`config.mk`:
```
export PLATFORM = asap7
export DESIGN_NAME = bypass_ctrl
export DESIGN_NICKNAME = d
export VERILOG_FILES = /design/src/rtl/bypass_pkg.sv /design/src/rtl/bypass_tag_reg.sv /design/src/rtl/bypass_ctrl.sv
export SDC_FILE = /design/constraint.sdc
export NUM_CORES = 1
export LEC_CHECK = 0
export BUFFER_PORTS_ARGS = -buffer_cell BUFx2_ASAP7_75t_R
export CORE_MARGIN = 1.2
export CORE_UTILIZATION = 45
export CORNER = BC
export DETAILED_ROUTE_END_ITERATION = 8
export MAX_ROUTING_LAYER = M5
export PLACE_DENSITY_LB_ADDON = 0.12
export SLEW_MARGIN = 20
export SYNTH_ARGS = -nofsm -noshare
export SYNTH_HDL_FRONTEND = slang
export SYNTH_SLANG_ARGS = --single-unit
```
`constraint.sdc`:
```
# times in ps, capacitances in fF
create_clock -name clk -period 470 [get_ports clk]
set_clock_uncertainty 5 [all_clocks]
set_input_delay 70.5 -clock clk [delete_from_list [all_inputs] [get_ports clk]]
set_output_delay 70.5 -clock clk [all_outputs]
set_load 3 [all_outputs]
```
`src/rtl/bypass_pkg.sv`:
```
// ============================================================================
// bypass_pkg : shared types and helpers for forwarding/load-use control
// Revision   : 1.0
// ============================================================================
`default_nettype none

package bypass_pkg;

  localparam int DEF_REG_W = 5;
  localparam int DEF_CNT_W = 16;

  typedef struct packed {
    logic                 valid;
    logic [DEF_REG_W-1:0] dest;
    logic                 regwrite;
    logic                 memread;
  } hazard_tag_t;

  localparam hazard_tag_t BUBBLE_TAG = '{valid: 1'b0, dest: '0, regwrite: 1'b0, memread: 1'b0};

  typedef struct packed {
    logic from_mem;
    logic alu_in_wb;
    logic lw_in_wb;
  } operand_sel_t;

  localparam operand_sel_t NO_BYPASS = '{from_mem: 1'b0, alu_in_wb: 1'b0, lw_in_wb: 1'b0};

  // r0 is hardwired, so a producer targeting it never counts as a match
  function automatic logic tag_match(input hazard_tag_t          tag,
                                     input logic [DEF_REG_W-1:0] src,
                                     input logic                 use_src);
    return tag.valid & tag.regwrite & (tag.dest != '0) & (tag.dest == src) & use_src;
  endfunction

  function automatic operand_sel_t operand_sel(input hazard_tag_t          ex_tag,
                                               input hazard_tag_t          mem_tag,
                                               input logic [DEF_REG_W-1:0] src,
                                               input logic                 use_src);
    operand_sel_t sel;
    logic         m_ex;
    logic         m_mem;
    m_ex          = tag_match(ex_tag, src, use_src);
    m_mem         = tag_match(mem_tag, src, use_src);
    sel.from_mem  = m_ex & ~ex_tag.memread;
    sel.alu_in_wb = ~m_ex & m_mem & ~mem_tag.memread;
    sel.lw_in_wb  = ~m_ex & m_mem & mem_tag.memread;
    return sel;
  endfunction

endpackage

`default_nettype wire

```
`src/rtl/bypass_tag_reg.sv`:
```
// ============================================================================
// bypass_tag_reg : one hazard-tracker stage with freeze and bubble insert
// Revision       : 1.0
// ============================================================================
`default_nettype none

module bypass_tag_reg
  import bypass_pkg::*;
(
  input  logic        clk,
  input  logic        rst,
  input  logic        i_hold,
  input  logic        i_bubble,
  input  hazard_tag_t i_tag,
  output hazard_tag_t o_tag
);

  hazard_tag_t r_tag;

  always_ff @(posedge clk) begin
    if (rst) begin
      r_tag <= BUBBLE_TAG;
    end else if (!i_hold) begin
      r_tag <= i_bubble ? BUBBLE_TAG : i_tag;
    end
  end

  assign o_tag = r_tag;

endmodule

`default_nettype wire

```
`src/rtl/bypass_ctrl.sv`:
```
// ============================================================================
// bypass_ctrl : ID-stage forwarding select and load-use stall generation
// Revision    : 1.0
// ============================================================================
`default_nettype none

module bypass_ctrl
  import bypass_pkg::*;
#(
  parameter int REG_W = DEF_REG_W,
  parameter int CNT_W = DEF_CNT_W
) (
  input  logic             clk,
  input  logic             reset,
  input  logic             hold,
  input  logic             flush,
  input  logic             id_valid,
  input  logic [REG_W-1:0] id_rs,
  input  logic [REG_W-1:0] id_rt,
  input  logic             id_use_rs,
  input  logic             id_use_rt,
  input  logic [REG_W-1:0] id_dest,
  input  logic             id_regwrite,
  input  logic             id_memread,
  output logic             stall,
  output logic             bypassAfromMEM,
  output logic             bypassAfromALUinWB,
  output logic             bypassAfromLWinWB,
  output logic             bypassBfromMEM,
  output logic             bypassBfromALUinWB,
  output logic             bypassBfromLWinWB,
  output logic [CNT_W-1:0] stall_count
);

  localparam logic [CNT_W-1:0] c_CNT_MAX = {CNT_W{1'b1}};
  localparam logic [CNT_W-1:0] c_CNT_ONE = {{(CNT_W-1){1'b0}}, 1'b1};

  hazard_tag_t      w_ex_tag;
  hazard_tag_t      w_mem_tag;
  hazard_tag_t      w_id_tag;
  logic             w_match_ex_rs;
  logic             w_match_ex_rt;
  logic             w_stall;
  logic             w_bubble;
  operand_sel_t     w_sel_a;
  operand_sel_t     w_sel_b;
  operand_sel_t     r_sel_a;
  operand_sel_t     r_sel_b;
  logic [CNT_W-1:0] r_stall_count;

  assign w_id_tag = '{valid: id_valid, dest: id_dest, regwrite: id_regwrite, memread: id_memread};

  assign w_match_ex_rs = tag_match(w_ex_tag, id_rs, id_use_rs);
  assign w_match_ex_rt = tag_match(w_ex_tag, id_rt, id_use_rt);

  // Only distance-1 loads stall; a load already in MEM is covered by LWinWB
  assign w_stall  = ~hold & ~flush & id_valid & w_ex_tag.memread & (w_match_ex_rs | w_match_ex_rt);
  assign w_bubble = w_stall | flush | ~id_valid;

  assign w_sel_a = operand_sel(w_ex_tag, w_mem_tag, id_rs, id_use_rs);
  assign w_sel_b = operand_sel(w_ex_tag, w_mem_tag, id_rt, id_use_rt);

  bypass_tag_reg u_ex_tag (
    .clk      (clk),
    .rst      (reset),
    .i_hold   (hold),
    .i_bubble (w_bubble),
    .i_tag    (w_id_tag),
    .o_tag    (w_ex_tag)
  );

  bypass_tag_reg u_mem_tag (
    .clk      (clk),
    .rst      (reset),
    .i_hold   (hold),
    .i_bubble (1'b0),
    .i_tag    (w_ex_tag),
    .o_tag    (w_mem_tag)
  );

  always_ff @(posedge clk) begin
    if (reset) begin
      r_sel_a <= NO_BYPASS;
      r_sel_b <= NO_BYPASS;
    end else if (!hold) begin
      r_sel_a <= w_bubble ? NO_BYPASS : w_sel_a;
      r_sel_b <= w_bubble ? NO_BYPASS : w_sel_b;
    end
  end

  // w_stall is already gated by hold, so a frozen pipeline never counts
  always_ff @(posedge clk) begin
    if (reset) begin
      r_stall_count <= '0;
    end else if (w_stall && (r_stall_count != c_CNT_MAX)) begin
      r_stall_count <= r_stall_count + c_CNT_ONE;
    end
  end

  assign stall              = w_stall;
  assign bypassAfromMEM     = r_sel_a.from_mem;
  assign bypassAfromALUinWB = r_sel_a.alu_in_wb;
  assign bypassAfromLWinWB  = r_sel_a.lw_in_wb;
  assign bypassBfromMEM     = r_sel_b.from_mem;
  assign bypassBfromALUinWB = r_sel_b.alu_in_wb;
  assign bypassBfromLWinWB  = r_sel_b.lw_in_wb;
  assign stall_count        = r_stall_count;

endmodule

`default_nettype wire
```
==> run_results.csv <==
group,metric,value,unit
run_status,status,"complete, no violations",
sta,max_freq,3490,MHz
job,maxCapViolations,0,
detailed_routing,ant_nets,0,
layout,nNetsFinal,325,
die,dieHeight,11.0,um
sta,finalSetupViolCount,0,
die,die_w,11.0,um
setup_path,cp-startpoint,"u_ex_tag.o_tag[5]",
setup_path,crit_path_end_kind,"output port",
layout,drive_gt1_frac,0.377,
placed_design,io_buffer_count,46,
clock_tree,cts_buffer_depth,2,
clock_tree,cts_sinks,38,
synthesis,synth_comb_area_leader,"simple AND/OR/NAND/NOR gates",
sta,final-hold-violation-count,0,
detailed_routing,drtPass1Iterations,4,
die,start_util,0.468,
sta,worst_slack,183,ps
detailed_routing,drt-initial-drc-count,84,
grt,grt_use_m3,0.129,
synthesis,synth.yosys.seq_area_share,0.330,
sta,rsz0062_at_grt,"false",
placed_design,dp_hpwl,513,um
setup_path,criticalPathCategory,"reg2out",
detailed_routing,drt_wl_total,664,um
grt,grt.overflow.total,0,
worst_hold_path,hp-class,"in2reg",
layout,fin_area,38.4,um^2
clock_tree,cts_resized,0,
setup_path,timing.rr.start,"u_ex_tag.o_tag[5]",
pwr,p_per_area,6860,nW/um^2
synthesis,synth_area,33.6,um^2
grt,grt.total_usage,0.0874,
die,fp.dieArea,122,um^2
setup_path,crit_required,395,ps
grt,grt_first_pass_wirelength,1.08,mm
synthesis,syn_nets,289,
grt,grt_pass1_vias,2310,
synthesis,yosysWarningCount,1,
sta,timing.final.crit_share,0.610,
layout,final_cell_mix,"BUFx2 (51), INVx1 (39), DFFHQNx1 (38), NOR2x1 (21), XNOR2x2 (18)",
sta,tns,0,ps
sta,drv_slew,0,
detailed_routing,drc,0,
worst_hold_path,holdCritStartpoint,"id_dest[2]",
pwr,power.total,264,uW
grt,grt.busiest_layer,"M2",
placed_design,gp_congestion,0.650,
clock_tree,cts_setup_buffers,0,
grt,use_m4,0.0183,
die,rows,31,
setup_path,path_max_fanout,8,
sta,period_minus_slack,287,ps
synthesis,synth_xor_area_frac,0.129,
clock_tree,cts.hold.buffers_added,0,
placed_design,place_ws,189,ps
detailed_routing,vias,2447,
pwr,power.leakage,0.0242,uW
synthesis,ys_types,32,
pwr,vdd_ir_drop_max,1.74,mV
layout,final_common_cell,"BUFx2",
sta,max_slew_margin,0.564,
synthesis,synth_compound_area_frac,0.177,
clock_tree,cts_buffers,5,
synthesis,synth.ff_latch_count,38,
setup_path,startpoint_type,"flip-flop",
clock_tree,path_clk_slew,27,ps
layout,fill_cells,433,
setup_path,critical_path_arrival,211,ps
sta,tightest_slew,139,ps
grt,grt_util_m2,0.153,
placed_design,dpl-instance-area,37.3,um^2
die,core,71.9,um^2
clock_tree,cts_root_buf,"BUFx2",
synthesis,synthCells,265,
layout,antenna_cells,0,
die,num_io_pins,47,
synthesis,synth-adder-area-share,0,
synthesis,syn_avg_cell_area,0.127,um^2
layout,area_growth,14.3,%
synthesis,synth-simple-area-share,0.269,
clock_tree,htree_levels,2,
clock_tree,clk_latency,40,ps
grt,grt_max_degree,31,
clock_tree,cts_tree,"done",
detailed_routing,routed_via_density,6.72,
detailed_routing,wl_per_cell,1.82,um
-- Yosys cell counts --
cell	count	area (um^2)
AO31x2	1	0.233
OR4x1	11	1.12
NOR2x1	21	1.84
AND2x2	8	0.700
AOI21x1	2	0.233
OR3x1	6	0.525
OA21x2	2	0.204
AOI221x1	1	0.204
OAI21x1	3	0.350
OR3x4	1	0.131
OR4x2	3	0.350
AND4x1	5	0.510
AO21x1	10	0.875
NAND2x1	14	1.22
AND5x1	6	0.700
DFFHQNx1	38	11.1
INVx1	39	1.71
AO22x1	2	0.262
OA211x2	15	1.75
BUFx6f	3	0.437
XNOR2x2	18	2.89
OAI22x1	2	0.292
OR2x4	1	0.117
OR5x1	4	0.467
AO32x1	12	1.40
XOR2x2	9	1.44
OR2x2	1	0.0875
BUFx2	10	0.729
OA22x2	1	0.146
AND3x1	9	0.787
NAND3x1	3	0.481
BUFx3	4	0.350
-- critical path, stage by stage (launching register included) --
cell and delay (ps):
DFFHQNx1 61, XOR2x2 32, AND4x1 23, AO32x1 20
AND3x1 17, BUFx2 17
-- registers in the layout, indices dropped and copies added, names as in the netlist --
signal              count
bypassAfromMEM          1
bypassBfromLWinWB       1
stall_count            16
bypassBfromALUinWB      1
bypassAfromLWinWB       1
u_mem_tag.o_tag         8
bypassAfromALUinWB      1
bypassBfromMEM          1
u_ex_tag.o_tag          8
-- power by group --
part / total (uW) / switching, uW / internal, uW / leakage, uW
clock network: 106 / 43.5 / 62.1 / 0.000989
registers: 126 / 2.90 / 123 / 0.00624
logic: 31.6 / 13.1 / 18.5 / 0.0170
-- logic make-up (layout without fill, tap and decap cells) --
kind of cell,count (synthesis),after routing
flip-flops,38,38
AO/OA/AOI/OAI,51,51
buffers and inverters,56,93
AND/OR/NAND/NOR,93,93
XOR/XNOR,27,27
-- final cells by class --
type                       count  area (um^2)  area share
sequential                    38         11.1       0.288
multi-input combinational    171         19.3       0.503
timing repair buffer          46         3.35      0.0873
inverter                      39         1.71      0.0444
clock buffer                   8         1.15      0.0300
tap                           62         1.81      0.0471
-- layer usage --
layer / wire [um] / vias up / part of all wire
M1: - / 995 / -
M2: 281 / 1273 / 0.42
M3: 306 / 135 / 0.46
M4: 40 / 44 / 0.060
M5: 35 / 0 / 0.053
M6: 0 / 0 / 0
M7: 0 / - / 0
-- path summary, 6_finish.rpt --
| path | cells past startpoint | slack (ps) | end |
|---|---|---|---|
| hold / removal | 2 | 35 | u_ex_tag.o_tag[4] |
| setup / recovery | 5 | 183 | stall |
| setup reg to reg | 5 | 205 | stall_count[10] |
| hold reg to reg | 1 | 38 | stall_count[15] |
-- metrics by stage --
| step | utilization | hold WS [ps] | cells |
|---|---|---|---|
| 3_3_place_gp | 0.519 | 36.4 | 356 |
| 2_1_floorplan | - | 33.7 | 265 |
| 6_report | 0.535 | 35.5 | 364 |
| 4_1_cts | 0.535 | 34.4 | 364 |
| 5_1_grt | 0.535 | 32.8 | 364 |
| 3_5_place_dp | 0.519 | 36.3 | 356 |
Note: power is estimated with default switching activity, not from simulation.
